## src/rtl/floor_tracker.sv

```systemverilog
// Cabin/motor side of the elevator drive: steps the cabin one floor per
// TRAVEL_CYCLES clocks under the en/up_down command, decides at each floor
// whether to keep going or stop, and runs a door dwell after every stop.
module floor_tracker #(
  parameter int FLOORS        = 16,
  parameter int TRAVEL_CYCLES = 4,
  parameter int DOOR_CYCLES   = 3,
  parameter int RESET_FLOOR   = 0
) (
  input  logic       clock,
  input  logic       reset_n,
  input  logic       en,
  input  logic       up_down,
  output logic [3:0] C,
  output logic       moving,
  output logic       dir,
  output logic       door_open,
  output logic       arrived,
  output logic       limit_err
);

  localparam int MAX_CYCLES = (TRAVEL_CYCLES > DOOR_CYCLES) ? TRAVEL_CYCLES : DOOR_CYCLES;
  localparam int TW         = $clog2(MAX_CYCLES) + 1;

  localparam logic [TW-1:0] TRAVEL_LAST = TW'(TRAVEL_CYCLES - 1);
  localparam logic [TW-1:0] DOOR_LAST   = TW'(DOOR_CYCLES - 1);
  localparam logic [3:0]    TOP_FLOOR   = 4'(FLOORS - 1);
  localparam logic [3:0]    HOME_FLOOR  = 4'(RESET_FLOOR);

  typedef enum logic [1:0] {
    IDLE,
    MOVING,
    CHECK,
    DOOR
  } state_t;

  state_t        state;
  state_t        state_next;
  logic [TW-1:0] timer;
  logic [TW-1:0] timer_next;
  logic [3:0]    c_next;
  logic          dir_next;
  logic          limit_next;
  logic          at_limit;

  // A move in the requested direction would leave the building.
  assign at_limit = up_down ? (C == TOP_FLOOR) : (C == 4'd0);

  // Next-state logic: the command is only looked at in IDLE and CHECK, never mid-floor.
  always_comb begin
    state_next = state;
    timer_next = timer;
    c_next     = C;
    dir_next   = dir;
    limit_next = 1'b0;
    case (state)
      IDLE: begin
        if (en) begin
          if (at_limit) begin
            limit_next = 1'b1;
          end else begin
            state_next = MOVING;
            dir_next   = up_down;
            timer_next = '0;
          end
        end
      end
      MOVING: begin
        if (timer == TRAVEL_LAST) begin
          c_next     = dir ? (C + 4'd1) : (C - 4'd1);
          timer_next = '0;
          state_next = CHECK;
        end else begin
          timer_next = timer + TW'(1);
        end
      end
      CHECK: begin
        if (en && (up_down == dir) && !at_limit) begin
          state_next = MOVING;
          timer_next = '0;
        end else begin
          state_next = DOOR;
          timer_next = '0;
          limit_next = en && (up_down == dir);
        end
      end
      DOOR: begin
        if (timer == DOOR_LAST) begin
          state_next = IDLE;
          timer_next = '0;
        end else begin
          timer_next = timer + TW'(1);
        end
      end
      default: begin
        state_next = IDLE;
        timer_next = '0;
      end
    endcase
  end

  // State, floor and registered status outputs; reset re-homes the cabin even mid-trip.
  always_ff @(posedge clock) begin
    if (!reset_n) begin
      state     <= IDLE;
      timer     <= '0;
      C         <= HOME_FLOOR;
      dir       <= 1'b0;
      moving    <= 1'b0;
      door_open <= 1'b0;
      arrived   <= 1'b0;
      limit_err <= 1'b0;
    end else begin
      state     <= state_next;
      timer     <= timer_next;
      C         <= c_next;
      dir       <= dir_next;
      moving    <= (state_next == MOVING);
      door_open <= (state_next == DOOR);
      arrived   <= (state == CHECK) && (state_next == DOOR);
      limit_err <= limit_next;
    end
  end

endmodule

```

## config.mk

```make
export PLATFORM = asap7
export DESIGN_NAME = floor_tracker
export DESIGN_NICKNAME = d
export VERILOG_FILES = /design/src/rtl/floor_tracker.sv
export SDC_FILE = /design/constraint.sdc
export NUM_CORES = 1
export LEC_CHECK = 0
export BUFFER_PORTS_ARGS = -buffer_cell BUFx2_ASAP7_75t_R
export CORE_ASPECT_RATIO = 0.75
export CORE_MARGIN = 0.75
export CORE_UTILIZATION = 56
export CORNER = BC
export CTS_BUF_LIST = BUFx16f_ASAP7_75t_R
export DETAILED_ROUTE_END_ITERATION = 6
export PLACE_DENSITY = 0.79
export RECOVER_POWER = 50
export SKIP_CTS_REPAIR_TIMING = 1
export SYNTH_ARGS = -nofsm -noshare
export SYNTH_HDL_FRONTEND = slang
export SYNTH_SLANG_ARGS = --single-unit
```

## constraint.sdc

```tcl
# times in ps, capacitances in fF
create_clock -name clock -period 205 [get_ports clock]
set_clock_uncertainty 5 [all_clocks]
set_input_delay 20.5 -clock clock [delete_from_list [all_inputs] [get_ports clock]]
set_output_delay 20.5 -clock clock [all_outputs]
set_load 2 [all_outputs]
```

## asap7_excerpts/config.mk

```make
# From asap7/config.mk (excerpt)
# The design's config.mk overrides what is set with ?=.
export DONT_USE_CELLS          = *x1p*_ASAP7* *xp*_ASAP7*
export DONT_USE_CELLS          += SDF* ICG*
export IO_PLACER_H             ?= M4
export IO_PLACER_V             ?= M5
export PLACE_DENSITY ?= 0.60
export MIN_ROUTING_LAYER       ?= M2
export MIN_CLK_ROUTING_LAYER   ?= M4
export MAX_ROUTING_LAYER       ?= M7
```

## asap7_excerpts/tech.lef

```lef
# From asap7/lef/asap7_tech_1x_201209.lef (excerpt)
LAYER M1
  TYPE ROUTING ;
  DIRECTION VERTICAL ;
  PITCH 0.036 ;
  WIDTH 0.018 ;
END M1
LAYER M2
  TYPE ROUTING ;
  DIRECTION HORIZONTAL ;
  WIDTH 0.018 ;
  PITCH 0.045 0.036 ;
END M2
LAYER M3
  TYPE ROUTING ;
  DIRECTION VERTICAL ;
  PITCH 0.036 ;
  WIDTH 0.018 ;
END M3
LAYER M4
  TYPE ROUTING ;
  DIRECTION HORIZONTAL ;
  PITCH 0.048 ;
  WIDTH 0.024 ;
END M4
LAYER M5
  TYPE ROUTING ;
  DIRECTION VERTICAL ;
  PITCH 0.048 ;
  WIDTH 0.024 ;
END M5
LAYER M6
  TYPE ROUTING ;
  DIRECTION HORIZONTAL ;
  PITCH 0.064 ;
  WIDTH 0.032 ;
END M6
LAYER M7
  TYPE ROUTING ;
  DIRECTION VERTICAL ;
  PITCH 0.064 ;
  WIDTH 0.032 ;
  TYPE ROUTING ;
  DIRECTION VERTICAL ;
END M7
# From asap7/lef/asap7sc7p5t_28_R_1x_220121a.lef (excerpt)
SITE asap7sc7p5t
  CLASS CORE ;
  SIZE 0.054 BY 0.270 ;
END asap7sc7p5t
```

## asap7_excerpts/setRC.tcl

```tcl
# From asap7/setRC.tcl (excerpt)
# Resistance in kohm and capacitance in fF, per um of wire. Final timing uses extracted values instead.
set_layer_rc -layer M2 -resistance 4.62311E-02 -capacitance 1.84542E-01
set_layer_rc -layer M3 -resistance 3.63251E-02 -capacitance 1.53955E-01
set_layer_rc -layer M4 -resistance 2.03083E-02 -capacitance 1.89434E-01
set_layer_rc -layer M5 -resistance 1.93005E-02 -capacitance 1.71593E-01
set_layer_rc -layer M6 -resistance 1.18619E-02 -capacitance 1.76146E-01
set_layer_rc -layer M7 -resistance 1.25311E-02 -capacitance 1.47030E-01
set_wire_rc -signal -resistance 3.23151E-02 -capacitance 1.73323E-01
set_wire_rc -clock -resistance 5.13971E-02 -capacitance 1.44549E-01
```

## asap7_excerpts/cells.lib

```liberty
/* Parts of the Liberty data used for synthesis and timing (excerpt, values as in the source).
   Cells: for some kinds of gate, the type with the most instances after synthesis of run 1. It also
   covers part of the worst setup path after layout of run 1. Delay tables are given for some arcs
   of that path, cut to the rows and columns near its slews and loads. All files have the units and
   conditions of the first. Other cells, attributes and tables are omitted. */
/* asap7/lib/NLDM/asap7sc7p5t_INVBUF_RVT_FF_nldm_220122.lib.gz */
library (asap7sc7p5t_INVBUF_RVT_FF_nldm_211120) {
  delay_model : table_lookup;
  capacitive_load_unit (1,ff);
  leakage_power_unit : "1pW";
  time_unit : "1ps";
  voltage_unit : "1V";
  nom_temperature : 0;
  nom_voltage : 0.77;
  operating_conditions (PVT_0P77V_0C) {
    process : 1;
    temperature : 0;
    voltage : 0.77;
  }
  lu_table_template (delay_template_7x7_x1) {
    variable_1 : input_net_transition;
    variable_2 : total_output_net_capacitance;
  }
  cell (INVx1_ASAP7_75t_R) {
    area : 0.04374;
    leakage_power () {
      value : 32.6162;
    }
    pin (Y) {
      direction : output;
      function : "!A";
      timing () {
        related_pin : "A";
        timing_sense : negative_unate;
        timing_type : combinational;
        cell_fall (delay_template_7x7_x1) {
          index_1 ("20, 40");
          index_2 ("2.88, 5.76, 11.52");
          values ( \
            "14.3589, 21.2492, 34.4354", \
            "18.6943, 27.2499, 40.9069" \
          );
        }
      }
    }
    pin (A) {
      direction : input;
      capacitance : 0.683716;
      rise_capacitance : 0.683678;
      fall_capacitance : 0.683716;
    }
  }
}
/* asap7/lib/NLDM/asap7sc7p5t_OA_RVT_FF_nldm_211120.lib.gz */
library (asap7sc7p5t_OA_RVT_FF_nldm_211120) {
  cell (OA21x2_ASAP7_75t_R) {
    area : 0.10206;
    leakage_power () {
      value : 118.393;
    }
    pin (Y) {
      direction : output;
      function : "(A1 * B) + (A2 * B)";
    }
    pin (A1) {
      direction : input;
      capacitance : 0.618357;
      rise_capacitance : 0.61012;
      fall_capacitance : 0.618357;
    }
    pin (A2) {
      direction : input;
      capacitance : 0.64849;
      rise_capacitance : 0.64849;
      fall_capacitance : 0.648421;
    }
    pin (B) {
      direction : input;
      capacitance : 0.636321;
      rise_capacitance : 0.636321;
      fall_capacitance : 0.629252;
    }
  }
}
/* asap7/lib/NLDM/asap7sc7p5t_SIMPLE_RVT_FF_nldm_211120.lib.gz */
library (asap7sc7p5t_SIMPLE_RVT_FF_nldm_250407) {
  lu_table_template (delay_template_7x7) {
    variable_1 : input_net_transition;
    variable_2 : total_output_net_capacitance;
  }
  cell (AND4x1_ASAP7_75t_R) {
    area : 0.10206;
    pin (Y) {
      direction : output;
      function : "(A * B * C * D)";
      timing () {
        related_pin : "D";
        timing_sense : positive_unate;
        timing_type : combinational;
        cell_rise (delay_template_7x7) {
          index_1 ("20, 40, 80");
          index_2 ("0.72, 1.44");
          values ( \
            "23.1777, 26.0617", \
            "24.6138, 27.5692", \
            "26.7493, 29.7651" \
          );
        }
      }
    }
    pin (A) {
      direction : input;
      capacitance : 0.65759;
      rise_capacitance : 0.656388;
      fall_capacitance : 0.65759;
    }
    pin (B) {
      direction : input;
      capacitance : 0.613859;
      rise_capacitance : 0.613859;
      fall_capacitance : 0.603316;
    }
    pin (C) {
      direction : input;
      capacitance : 0.612111;
      rise_capacitance : 0.612111;
      fall_capacitance : 0.600632;
    }
    pin (D) {
      direction : input;
      capacitance : 0.630056;
      rise_capacitance : 0.630056;
      fall_capacitance : 0.617848;
    }
  }
  cell (NAND3x1_ASAP7_75t_R) {
    area : 0.16038;
    pin (Y) {
      direction : output;
      function : "(!A) + (!B) + (!C)";
      timing () {
        related_pin : "A";
        timing_sense : negative_unate;
        timing_type : combinational;
        cell_rise (delay_template_7x7) {
          index_1 ("20, 40, 80");
          index_2 ("1.44, 2.88");
          values ( \
            "13.8669, 18.2093", \
            "18.2424, 23.8799", \
            "24.7138, 32.1917" \
          );
        }
      }
    }
    pin (A) {
      direction : input;
      capacitance : 1.42068;
      rise_capacitance : 1.41627;
      fall_capacitance : 1.42068;
    }
    pin (B) {
      direction : input;
      capacitance : 1.38196;
      rise_capacitance : 1.38196;
      fall_capacitance : 1.33708;
    }
    pin (C) {
      direction : input;
      capacitance : 1.33341;
      rise_capacitance : 1.33341;
      fall_capacitance : 1.28371;
    }
  }
  cell (OR5x2_ASAP7_75t_R) {
    area : 0.13122;
    pin (Y) {
      direction : output;
      function : "(A) + (B) + (C) + (D) + (E)";
      timing () {
        related_pin : "D";
        timing_sense : positive_unate;
        timing_type : combinational;
        cell_fall (delay_template_7x7) {
          index_1 ("20, 40");
          index_2 ("2.88, 5.76");
          values ( \
            "44.4456, 50.171", \
            "47.3673, 53.0912" \
          );
        }
      }
    }
    pin (A) {
      direction : input;
      capacitance : 0.567263;
      rise_capacitance : 0.567263;
      fall_capacitance : 0.565762;
    }
    pin (B) {
      direction : input;
      capacitance : 0.522543;
      rise_capacitance : 0.511176;
      fall_capacitance : 0.522543;
    }
    pin (C) {
      direction : input;
      capacitance : 0.520554;
      rise_capacitance : 0.508496;
      fall_capacitance : 0.520554;
    }
    pin (D) {
      direction : input;
      capacitance : 0.52043;
      rise_capacitance : 0.507623;
      fall_capacitance : 0.52043;
    }
    pin (E) {
      direction : input;
      capacitance : 0.562403;
      rise_capacitance : 0.54886;
      fall_capacitance : 0.562403;
    }
  }
}
/* asap7/lib/NLDM/asap7sc7p5t_SEQ_RVT_FF_nldm_220123.lib */
library (asap7sc7p5t_SEQ_RVT_FF_nldm_220123) {
  lu_table_template (delay_template_7x7) {
    variable_1 : input_net_transition;
    variable_2 : total_output_net_capacitance;
  }
  cell (DFFHQNx1_ASAP7_75t_R) {
    area : 0.2916;
    leakage_power () {
      value : 150.698;
    }
    pin (QN) {
      direction : output;
      function : "IQN";
      timing () {
        related_pin : "CLK";
        timing_sense : non_unate;
        timing_type : rising_edge;
        cell_rise (delay_template_7x7) {
          index_1 ("5, 10");
          index_2 ("2.88, 5.76");
          values ( \
            "42.5329, 51.6495", \
            "44.0722, 53.2093" \
          );
        }
      }
    }
    pin (CLK) {
      direction : input;
      capacitance : 0.52201;
      rise_capacitance : 0.517449;
      fall_capacitance : 0.52201;
    }
    pin (D) {
      direction : input;
      capacitance : 0.62135;
      rise_capacitance : 0.62135;
      fall_capacitance : 0.619256;
    }
    ff (IQN,IQNN) {
      clocked_on : "CLK";
      next_state : "!D";
    }
  }
}
```

# Yosys cells after proc, flatten, opt, wreduce, memory -nomap -nowiden
# Index checks and enable logic that the tools add are counted.
# W data, S select, Z words.
# totals
register_bits,14
in_bits,4
out_inout_bits,9
elab_cells,49
# op_classes
n_addsub,3
n_eq_ne,11
n_mux,17
bitwise_logic,1
n_reduce_logical,9
# op_table
op,n
$mux W3,4
$pmux W3 S4,1
$mux W2,5
$pmux W2 S4,1
$eq A2 B2 Y1 const B,3
$eq A3 B2 Y1 const B,2
$add A4 B1 Y4 const B,1
$eq A2 B1 Y1 const B,2
$eq A4 B4 Y1 const B,1
$logic_not A4 Y1,1
$mux W1,4
$mux W4,1
$ne A2 B2 Y1 const B,2
$reduce_and A2 Y1,2
$sub A4 B1 Y4 const B,1
$add A3 B1 Y3 const B,1
$logic_and A1 B1 Y1,3
$reduce_and A3 Y1,1
$logic_not A2 Y1,1
$pmux W1 S2,1
$eq A1 B1 Y1,1
$logic_not A1 Y1,1
$not A1 Y1,1

# Longest topological paths before layout
# Gate-level depths: netlist of run 1.
# depth
depth_word,8
mapped_depth,6
ltp_nobuf,5

# Worst setup path after synthesis of run 1
# No wires, ideal clock.
# synth_timing
path_type,flip-flop to flip-flop
startpoint,register C[1]
endpoint,register dir
setup_ps,10.1
arrival_time_ps,155.8
path_slack_ps,34.1
path_stages_with_launch,5
n_path_buf,0
period_less_slack_ps,170.9
path_cell_list,DFFHQNx1 -> INVx2 -> OR5x2 -> AND5x1 -> OA211x2
# synth_via
elab_chain_len,4
# synth_rtl
element,line_no,rtl
"start, declared",14,"output logic [3:0] C,"
"start signal, assigned",116,C <= c_next;
$eq A4 B4 Y1 / $logic_not A4 Y1 (equally long branches),47,assign at_limit = up_down ? (C == TOP_FLOOR) : (C == 4'd0);
$mux W1 *,47,
$not A1 Y1 (no source line) *,--,
$reduce_and A3 Y1 (no source line) *,--,
"end signal, assigned",117,dir <= dir_next;
"end, declared",16,"output logic dir,"
# Every way passes the cells marked *; elsewhere a longest branch is shown, timed or not.
# A chain may end at the register's enable or synchronous reset.

# Worst setup path after layout of run 1
# layout_timing
startpoint,register C[0]
endpoint,register arrived
# layout_via
elab_chain_len,8
# layout_rtl
element,line_no,rtl
$eq A4 B4 Y1 / $logic_not A4 Y1 (equally long branches),47,
$mux W1 *,47,
$logic_not A1 Y1,78,if (en && (up_down == dir) && !at_limit) begin
$logic_and A1 B1 Y1,78,
$mux W2,78,
$pmux W2 S4 *,56,case (state)
$eq A2 B2 Y1 *,120,arrived <= (state == CHECK) && (state_next == DOOR);
$logic_and A1 B1 Y1 *,120,
"end signal, assigned",120,
"end, declared",18,"output logic arrived,"
# Marked as above.

# Use of the excerpt's cells after synthesis of run 1
# synth_cells_by_type
lib_cell,n,total_area_um2
DFFHQNx1,14,4.082
INVx1,13,0.569
OA21x2,7,0.714
OR5x2,2,0.262
AND4x1,2,0.204
NAND3x1,1,0.160
types not in the excerpt (27),61,7.071
all cells,100,13.064

# Slew, load and delay along the final worst setup path of run 1
# With extracted wires. A load is pins plus wire; the timer also models wire resistance, so a delay can differ from the table's value at that load.
# layout_path_start
path_type,flip-flop to flip-flop
launch_clk_at_ps,27.2
# layout_arcs
lib_cell,pins,edges,wire_delay_in_ps,input_transition_ps,output_load_fF,cell_delay_ps
DFFHQNx1,CLK->QN,rise->rise,0.0,6.7,4.31,47.3
INVx1,A->Y,rise->fall,0.3,35.3,5.33,24.4
OR5x2,D->Y,fall->fall,0.5,34.1,4.72,49.9
NAND3x1,A->Y,fall->rise,0.6,24.2,1.76,15.8
AND4x1,D->Y,rise->rise,0.1,20.4,0.71,23.2
# layout_capture
arrival_time_ps,189.3
required_ps,216.3
path_slack_ps,27.0

==> metrics.txt, run 1 <==
Port Buffers 12; Clk pin slew, worst setup/hold paths 7 ps; # setup viols final 0; largest net degree at the start of global routing 13; CP arrival 189 ps; VDD IR max 0.0129 V; Die Footprint 40.2 um2; FILL cells 117; Comb power frac 0.110; largest cells by area after synthesis DFFHQNx1, OA21x2, OA31x2; Hold/Removal Path Class in -> reg; RD Place Congestion 0.511; register area share after synthesis 0.313; largest fanout on the critical path 5; Yosys reg bits 14; nets 119; dpl cells 139; Slew headroom 0.805; M4 Routed Length 20 um; top cell type's share of synthesized area 0.313; Switching Share 0.200; post-synthesis cell area 13.1 um2; Power, Total 324 uW; P_int 259 uW; min cycle time layout 178 ps; P_sw 64.6 uW; Multi-input gate area 7.41 um2; worst endpoint required time 216 ps; GR Overflow Total 0; top_reg_cell synth DFFHQNx1; wl on M2 88 um; CTS sink cnt 14; M3 Routed Length 108 um; ys async rst share 0; final setup TNS 0 ps; FF+latch area 4.08 um2; unrepaired setup endpoints after global routing false; Post-DRT Antenna Nets 0; dominant cell type by area after synthesis DFFHQNx1; actual slew at the worst max-slew pin 62.4 ps; post-DP HPWL 163 um; Rows 15; status complete, no violations; Initial Util 0.580; Final Hold Fails 0; n_diodes 0; Clk Latency, worst-skew pair 27 ps; die width 7.08 um; CP Buf/Inv Count 1; P_leak 0.0102 uW; synthesis warning total 1; die span in y 5.68 um; TritonCTS buffer count 3; max incr delay on CP 50 ps; Final period util 0.868; Root Buffer BUFx16f; power share of the clock group 0.545; count leader, synth DFFHQNx1; critical-path cell list INVx1 -> OR5x2 -> NAND3x1 -> AND4x1; via count 945; Layout Cells excl Fill 142; I/O pin count 13; syn nets 105; MaxCap Viol Count 0; Max H-tree Level 1; distinct cell type count after synthesis 33; global-route usage over all layers 0.0738; drt wl/cell 1.55 um; PwrDens 21000 nW/um2; CP Class reg -> reg; vias per std cell 6.65; Avg Synthesized Cell Area 0.131 um2; CTS tree built; Placed Instance Area 14.5 um2; Core ar. 22.5 um2; Layout area overhead 18.1%; Pins Over Slew Limit 0; critical path capture point type flip-flop; Syn Inst Count 100; CP startpoint kind flip-flop; Post-synth top cells DFFHQNx1, INVx1, OA21x2; CTS Buffer Depth 2; Iter 0 DRT Violations 20; layout cell share with drive strength beyond 1 0.446; DRC 0; part of the power in registers 0.345; vias in the first global route 809; worst hold slack 14.9 ps; first-pass GRT wire length 352 um; Final Routed Wirelength 220 um; finished layout cell area 15.4 um2; critical path's slowest cell OR5x2; Worst path top cell family by delay simple AND/OR/NAND/NOR gates; fmax 5.62 GHz; drt pass-1 iters 2
-- final timing paths --
kind / from / end / slack (ps) / cells past startpoint
setup / recovery: C[0] / arrived / 27 / 4
hold / removal: reset_n / C[2] / 15 / 2
setup reg to reg: C[0] / arrived / 27 / 4
hold reg to reg: state[1] / arrived / 44 / 2
-- cell usage in the layout (no fill, tap or decap), types with 3 or more instances in the layout --
cell	instances
BUFx2	12
AOI21x1	3
DFFHQNx1	14
BUFx16f	3
OR4x1	3
AND3x2	3
NAND2x1	3
OA31x2	3
OA21x2	7
NOR2x1	3
INVx1	15
OR3x1	3
BUFx3	4
AND2x2	4
XOR2x2	3
AND3x1	4
-- layout make-up --
cell class	count	share of cell area
multi-input cells	61	0.480
flip-flops and latches	14	0.265
repair buffers	16	0.0794
clock buffers	3	0.0624
inverters	18	0.0567
well taps	30	0.0567
-- kinds of logic (layout without fill, tap and decap cells) --
family / count (synthesis) / count (layout) / share of synthesized area
fa+ha+maj: 1 / 1 / 0.0156
xor+xnor: 5 / 5 / 0.0625
compound gates: 21 / 21 / 0.223
flops: 14 / 14 / 0.313
buf+inv: 25 / 37 / 0.121
simple gates: 34 / 34 / 0.266
-- registers in the layout, indices dropped and copies added (netlist names) --
name / count
limit_err: 1
state: 2
dir: 1
C: 4
arrived: 1
moving: 1
door_open: 1
timer: 3
-- per-layer routing --
layer,vias to the layer above,share of wire,track usage
M1,366,-,-
M2,520,0.40,0.160
M3,49,0.49,0.143
M4,10,0.091,0.0326
M5,0,0.018,0.0239
M6,0,0,0
M7,-,0,0
-- through the flow --
stage / util / worst slack [ps]
floorplan: - / 34.1
global placement: 0.643 / 31.0
detailed placement: 0.643 / 29.6
CTS: 0.686 / 32.7
global route: 0.685 / 22.7
finish: 0.685 / 27.0
-- power groups by stage --
stage / Clock, uW / Combinational, uW / Sequential (uW)
2_1_floorplan: 0 / 30.5 / 112
3_3_place_gp: 0 / 35.1 / 114
3_5_place_dp: 0 / 35.3 / 114
4_1_cts: 177 / 35.6 / 112
5_1_grt: 182 / 36.9 / 112
6_report: 176 / 35.6 / 112
No activity file was read; power rests on OpenSTA's default activity.
==> run 2: changes to the inputs <==
--- a/config.mk
+++ b/config.mk
@@ -5,14 +5,15 @@
 export SDC_FILE = /design/constraint.sdc
 export NUM_CORES = 1
 export LEC_CHECK = 0
+export ABC_AREA = 1
 export BUFFER_PORTS_ARGS = -buffer_cell BUFx2_ASAP7_75t_R
 export CORE_ASPECT_RATIO = 0.75
 export CORE_MARGIN = 0.75
-export CORE_UTILIZATION = 56
+export CORE_UTILIZATION = 57
 export CORNER = BC
 export CTS_BUF_LIST = BUFx16f_ASAP7_75t_R
 export DETAILED_ROUTE_END_ITERATION = 6
-export PLACE_DENSITY = 0.79
+export PLACE_DENSITY = 0.8
 export RECOVER_POWER = 50
 export SKIP_CTS_REPAIR_TIMING = 1
 export SYNTH_ARGS = -nofsm -noshare
==> metrics.txt, run 2 <==
status complete, no violations; post-DP HPWL 167 um (+2.3%); Layout area overhead 16.2%; GR Overflow Total 0 (unchanged); dominant cell type by area after synthesis DFFHQNx1; largest fanout on the critical path 6 (+1); Initial Util 0.591 (+0.0109); biggest regs C x4, timer x3, state x2; # setup viols final 0 (unchanged); P_leak 0.00966 uW (-5.0%); Clk pin slew, worst setup/hold paths 7 ps (about the same); CP Class reg -> reg; synthesis warning total 1 (unchanged); die span in y 5.66 um (-0.33%); nets 123 (+3.4%); drt pass-1 iters 3 (+1); Top reg by flops C; n_diodes 0 (unchanged); final setup TNS 0 ps (unchanged); post-synthesis cell area 13.2 um2 (+0.89%); Final Hold Fails 0 (unchanged); register area share after synthesis 0.310 (-0.00277); I/O pin count 13 (unchanged); RD Place Congestion 0.500 (-2.2%); drt wl/cell 1.36 um (-12%); min cycle time layout 179 ps (+0.586 ps); Post-synth top cells DFFHQNx1, INVx1, AOI21x1, NAND2x1, NOR2x1; actual slew at the worst max-slew pin 67.7 ps (+5.30 ps); vias per std cell 5.74 (-14%); TritonCTS buffer count 3 (unchanged); Slew headroom 0.788 (-0.0166); critical path capture point type flip-flop; commonest non-fill, non-tap cells in the layout DFFHQNx1, INVx1, BUFx2; fmax 5.60 GHz (-0.33%); unrepaired setup endpoints after global routing false; Core ar. 22.3 um2 (-0.97%); worst endpoint required time 217 ps (about the same); Port Buffers 12 (unchanged); final core occ 0.686 (+0.00148); Final Routed Wirelength 200 um (-9.1%); die width 7.05 um (-0.35%); CTS tree built; vias in the first global route 821 (+1.5%); largest cells by area after synthesis DFFHQNx1, AOI21x1, OAI21x1; Final period util 0.871 (+0.00286); Avg Synthesized Cell Area 0.126 um2 (-3.9%); Max H-tree Level 1 (unchanged); CP startpoint kind flip-flop; Rows 15 (unchanged); reg2reg setup slack 26 ps (about the same); largest net degree at the start of global routing 9 (-4); layout cell share with drive strength beyond 1 0.299 (-0.147); PwrDens 21100 nW/um2 (+0.68%); Clk Latency, worst-skew pair 28 ps (about the same); distinct cell type count after synthesis 26 (-21%); syn nets 110 (+4.8%); via count 844 (-11%); Iter 0 DRT Violations 11 (-45%); Root Buffer BUFx16f; count leader, synth DFFHQNx1; ys async rst share 0 (unchanged); Die Footprint 39.9 um2 (-0.69%); DRC 0 (unchanged); Reg2Reg Depth 6 (+2); first-pass GRT wire length 346 um (-1.7%); Post-DRT Antenna Nets 0 (unchanged); Yosys reg bits 14 (unchanged); CP arrival 190 ps (about the same); Syn Inst Count 105 (+5.0%); max reg flops 4 (unchanged); Hold/Removal Path Class in -> reg; Hold Path Stages 3 (+1); global-route usage over all layers 0.0729 (-0.000898); top cell type's share of synthesized area 0.310 (-0.00277); MaxCap Viol Count 0 (unchanged); CTS Buffer Depth 2 (unchanged); Pins Over Slew Limit 0 (unchanged); CTS sink cnt 14 (unchanged); VDD IR max 0.0155 V (+20%); top_reg_cell synth DFFHQNx1
-- run 2: final timing paths --
path / from / end
worst min register to register: C[1] / C[1]
worst max-delay path: C[1] / C[2]
worst max register to register: C[1] / C[2]
worst min-delay path: reset_n / C[2]
-- run 2: power breakdown --
group,switching [uW],internal [uW]
Sequential,3.95,108
Combinational,18.3,11.6
Clock,46.9,135
-- run 2: area by class of cell --
type | instances | area (um2)
Multi-Input combinational cell | 68 | 7.51
Fill cell | 124 | 7.00
Sequential cell | 14 | 4.08
Clock buffer | 3 | 0.962
Inverter | 19 | 0.948
Timing Repair Buffer | 12 | 0.875
Tap cell | 30 | 0.875
Clock inverter | 1 | 0.0583
-- run 2: cells by family after synthesis --
family,after synthesis,share of synthesized area
xor+xnor,1,0.0122
compound gates,26,0.221
buf+inv,23,0.112
fa+ha+maj,1,0.0155
simple gates,40,0.330
flops,14,0.310
-- run 2: stage by stage --
| step | instances | power [uW] | cell area [um2] | setup slack, ps | hold slack (ps) |
|---|---|---|---|---|---|
| 4_1_cts | 147 | 325 | 15.4 | 27.6 | 6.47 |
| 3_5_place_dp | 143 | 144 | 14.4 | 26.7 | 36.0 |
| 2_1_floorplan | 105 | 140 | 13.2 | 30.5 | 20.3 |
| 6_report | 147 | 323 | 15.3 | 26.4 | 6.85 |
| 5_1_grt | 147 | 330 | 15.3 | 20.4 | 7.98 |
| 3_3_place_gp | 143 | 144 | 14.4 | 31.6 | 35.6 |
-- run 2: routing by layer --
layer	wire length [um]	global-route usage
M2	80	0.166
M3	93	0.132
M4	22	0.0336
M5	4	0.0239
M6	0	0
M7	0	0
-- run 2: worst max-delay path: stages (launching register included) --
cell and delay, ps:
DFFHQNx1 54, INVx1 20, FAx1 25, XNOR2x2 30
NAND2x1 13, OAI21x1 10, AOI21x1 11
==> run 3: changes to the inputs <==
--- a/config.mk
+++ b/config.mk
@@ -7,13 +7,15 @@
 export LEC_CHECK = 0
 export ABC_AREA = 1
 export BUFFER_PORTS_ARGS = -buffer_cell BUFx2_ASAP7_75t_R
+export CAP_MARGIN = 20
 export CORE_ASPECT_RATIO = 0.75
 export CORE_MARGIN = 0.75
-export CORE_UTILIZATION = 57
+export CORE_UTILIZATION = 60
 export CORNER = BC
 export CTS_BUF_LIST = BUFx16f_ASAP7_75t_R
 export DETAILED_ROUTE_END_ITERATION = 6
-export PLACE_DENSITY = 0.8
+export GPL_TIMING_DRIVEN = 1
+export PLACE_DENSITY = 0.84
 export RECOVER_POWER = 50
 export SKIP_CTS_REPAIR_TIMING = 1
 export SYNTH_ARGS = -nofsm -noshare
==> constraint.sdc (replaced) <==
# times in ps, capacitances in fF
create_clock -name clock -period 210 [get_ports clock]
set_clock_uncertainty 5 [all_clocks]
set_input_delay 21 -clock clock [delete_from_list [all_inputs] [get_ports clock]]
set_output_delay 21 -clock clock [all_outputs]
set_load 2 [all_outputs]
==> metrics.txt, run 3 (synthesized netlist as in run 2, its figures left out) <==
via count 830 (-1.7%); biggest regs C x4, timer x3, state x2; die width 6.91 um (-2.0%); unrepaired setup endpoints after global routing false; Port Buffers 12 (unchanged); P_sw 68.2 uW (-1.5%); GR Overflow Total 0 (unchanged); Final Routed Wirelength 193 um (-3.5%); Final Hold Fails 0 (unchanged); Placed Instance Area 14.4 um2 (-0.40%); n_diodes 0 (unchanged); M3 Routed Length 90 um (-3.2%); Worst Setup SP C[1]; finished layout cell area 15.3 um2 (-0.29%); Pins Over Slew Limit 0 (unchanged); largest fanout on the critical path 6 (unchanged); power share of the clock group 0.562 (about the same); CTS tree built; actual slew at the worst max-slew pin 70.8 ps (+3.07 ps); drt wl/cell 1.33 um (-2.2%); PwrDens 20700 nW/um2 (-1.9%); Slew headroom 0.779 (-0.00960); commonest non-fill, non-tap cells in the layout DFFHQNx1, INVx1, BUFx2; final setup TNS 0 ps (unchanged); commonest non-fill, non-tap cell in the layout DFFHQNx1; part of the power in registers 0.345 (about the same); Layout area overhead 15.8%; critical path capture point type flip-flop; CP startpoint kind flip-flop; TritonCTS buffer count 3 (unchanged); CTS sink cnt 14 (unchanged); Initial Util 0.646 (+0.0549); worst r2r src C[1]; CP arrival 189 ps (about the same); die span in y 5.56 um (-1.9%); nets 123 (unchanged); Switching Share 0.215 (+0.00158); Clk Latency, worst-skew pair 28 ps (about the same); Rows 14 (-1); Root Buffer BUFx16f; global-route usage over all layers 0.0729 (about the same); Die Footprint 38.4 um2 (-3.8%); Core ar. 20.4 um2 (-8.5%); DRC 0 (unchanged); largest net degree at the start of global routing 9 (unchanged); vias in the first global route 810 (-1.3%); layout cell share with drive strength beyond 1 0.308 (+0.00855); CP endpoint C[2]; first-pass GRT wire length 344 um (-0.58%); max reg flops 4 (unchanged); CP Class reg -> reg; Reg2Reg Depth 6 (unchanged); wl on M2 77 um (-3.8%); CTS Buffer Depth 2 (unchanged); worst setup margin 32.7 ps (+6.28 ps); RD Place Congestion 0.521 (+4.2%); Hold/Removal Path Class in -> reg; Final period util 0.844 (-0.0269); Clk pin slew, worst setup/hold paths 7 ps (about the same); reg2reg setup slack 33 ps (+6 ps); drt pass-1 iters 2 (-1); Comb power frac 0.093 (about the same); beginning of the worst hold path reset_n; Power, Total 316 uW (-2.2%); Top reg by flops C; P_leak 0.00970 uW (+0.47%); Iter 0 DRT Violations 4 (-7); MaxCap Viol Count 0 (unchanged); fmax 5.64 GHz (+0.72%); vias per std cell 5.72 (-0.30%); P_int 248 uW (-2.4%); min cycle time layout 177 ps (-1.28 ps); M4 Routed Length 21 um (-4.5%); pre-CTS setup slack 33.2 ps (+6.47 ps); final core occ 0.748 (+0.0616); VDD IR max 0.0128 V (-18%); worst endpoint required time 222 ps (+5 ps); Max H-tree Level 1 (unchanged); Post-DRT Antenna Nets 0 (unchanged); # setup viols final 0 (unchanged); status complete, no violations; post-DP HPWL 156 um (-6.4%); I/O pin count 13 (unchanged); r2r endpoint C[2]
==> run 3: changes by cell type in the layout (fill, tap and decap cells not counted) <==
cell,change
INVx1,-1
INVx2,+1
==> run 3: worst max-delay path: stages (launching register included) <==
cell and delay [ps]:
DFFHQNx1 54, INVx1 20, FAx1 23, XNOR2x2 29, NAND2x1 13, OAI21x1 10, AOI21x1 11
==> run 3: power groups by stage <==
| stage | clock [uW] | sequential [uW] | combinational [uW] |
|---|---|---|---|
| 6_report | 178 | 109 | 29.4 |
| 2_1_floorplan | 0 | 109 | 27.1 |
| 4_1_cts | 179 | 109 | 29.6 |
| 5_1_grt | 181 | 109 | 31.0 |
| 3_5_place_dp | 0 | 111 | 29.5 |
| 3_3_place_gp | 0 | 111 | 29.2 |
==> run 3: per-layer routing <==
layer / vias up / track usage / part of all wire
M1: 351 / - / -
M2: 423 / 0.164 / 0.40
M3: 47 / 0.132 / 0.47
M4: 9 / 0.0365 / 0.11
M5: 0 / 0.0233 / 0.021
M6: 0 / 0 / 0
M7: - / 0 / 0
==> run 3: worst min path at each step <==
stage / end / slack [ps] / cells past startpoint
2_1_floorplan: dir / 21 / 2
3_3_place_gp: C[2] / 36 / 3
3_5_place_dp: C[2] / 36 / 3
4_1_cts: C[2] / 8 / 3
5_1_grt: C[2] / 10 / 3
6_report: C[2] / 8 / 3
==> run 3: stage by stage <==
stage | hold slack [ps] | std cells
after floorplan | 20.8 | 105
after global placement | 36.3 | 141
after detailed placement | 36.2 | 141
after CTS | 7.51 | 145
after global routing | 9.80 | 145
final | 8.26 | 145
==> run 3: area by class of cell <==
class,count,area (um2)
clock inverter,1,0.0583
clock buffer,3,0.962
sequential,14,4.08
multi-input combinational,68,7.51
inverter,19,0.962
fill,96,5.15
timing repair buffer,12,0.875
tap,28,0.816
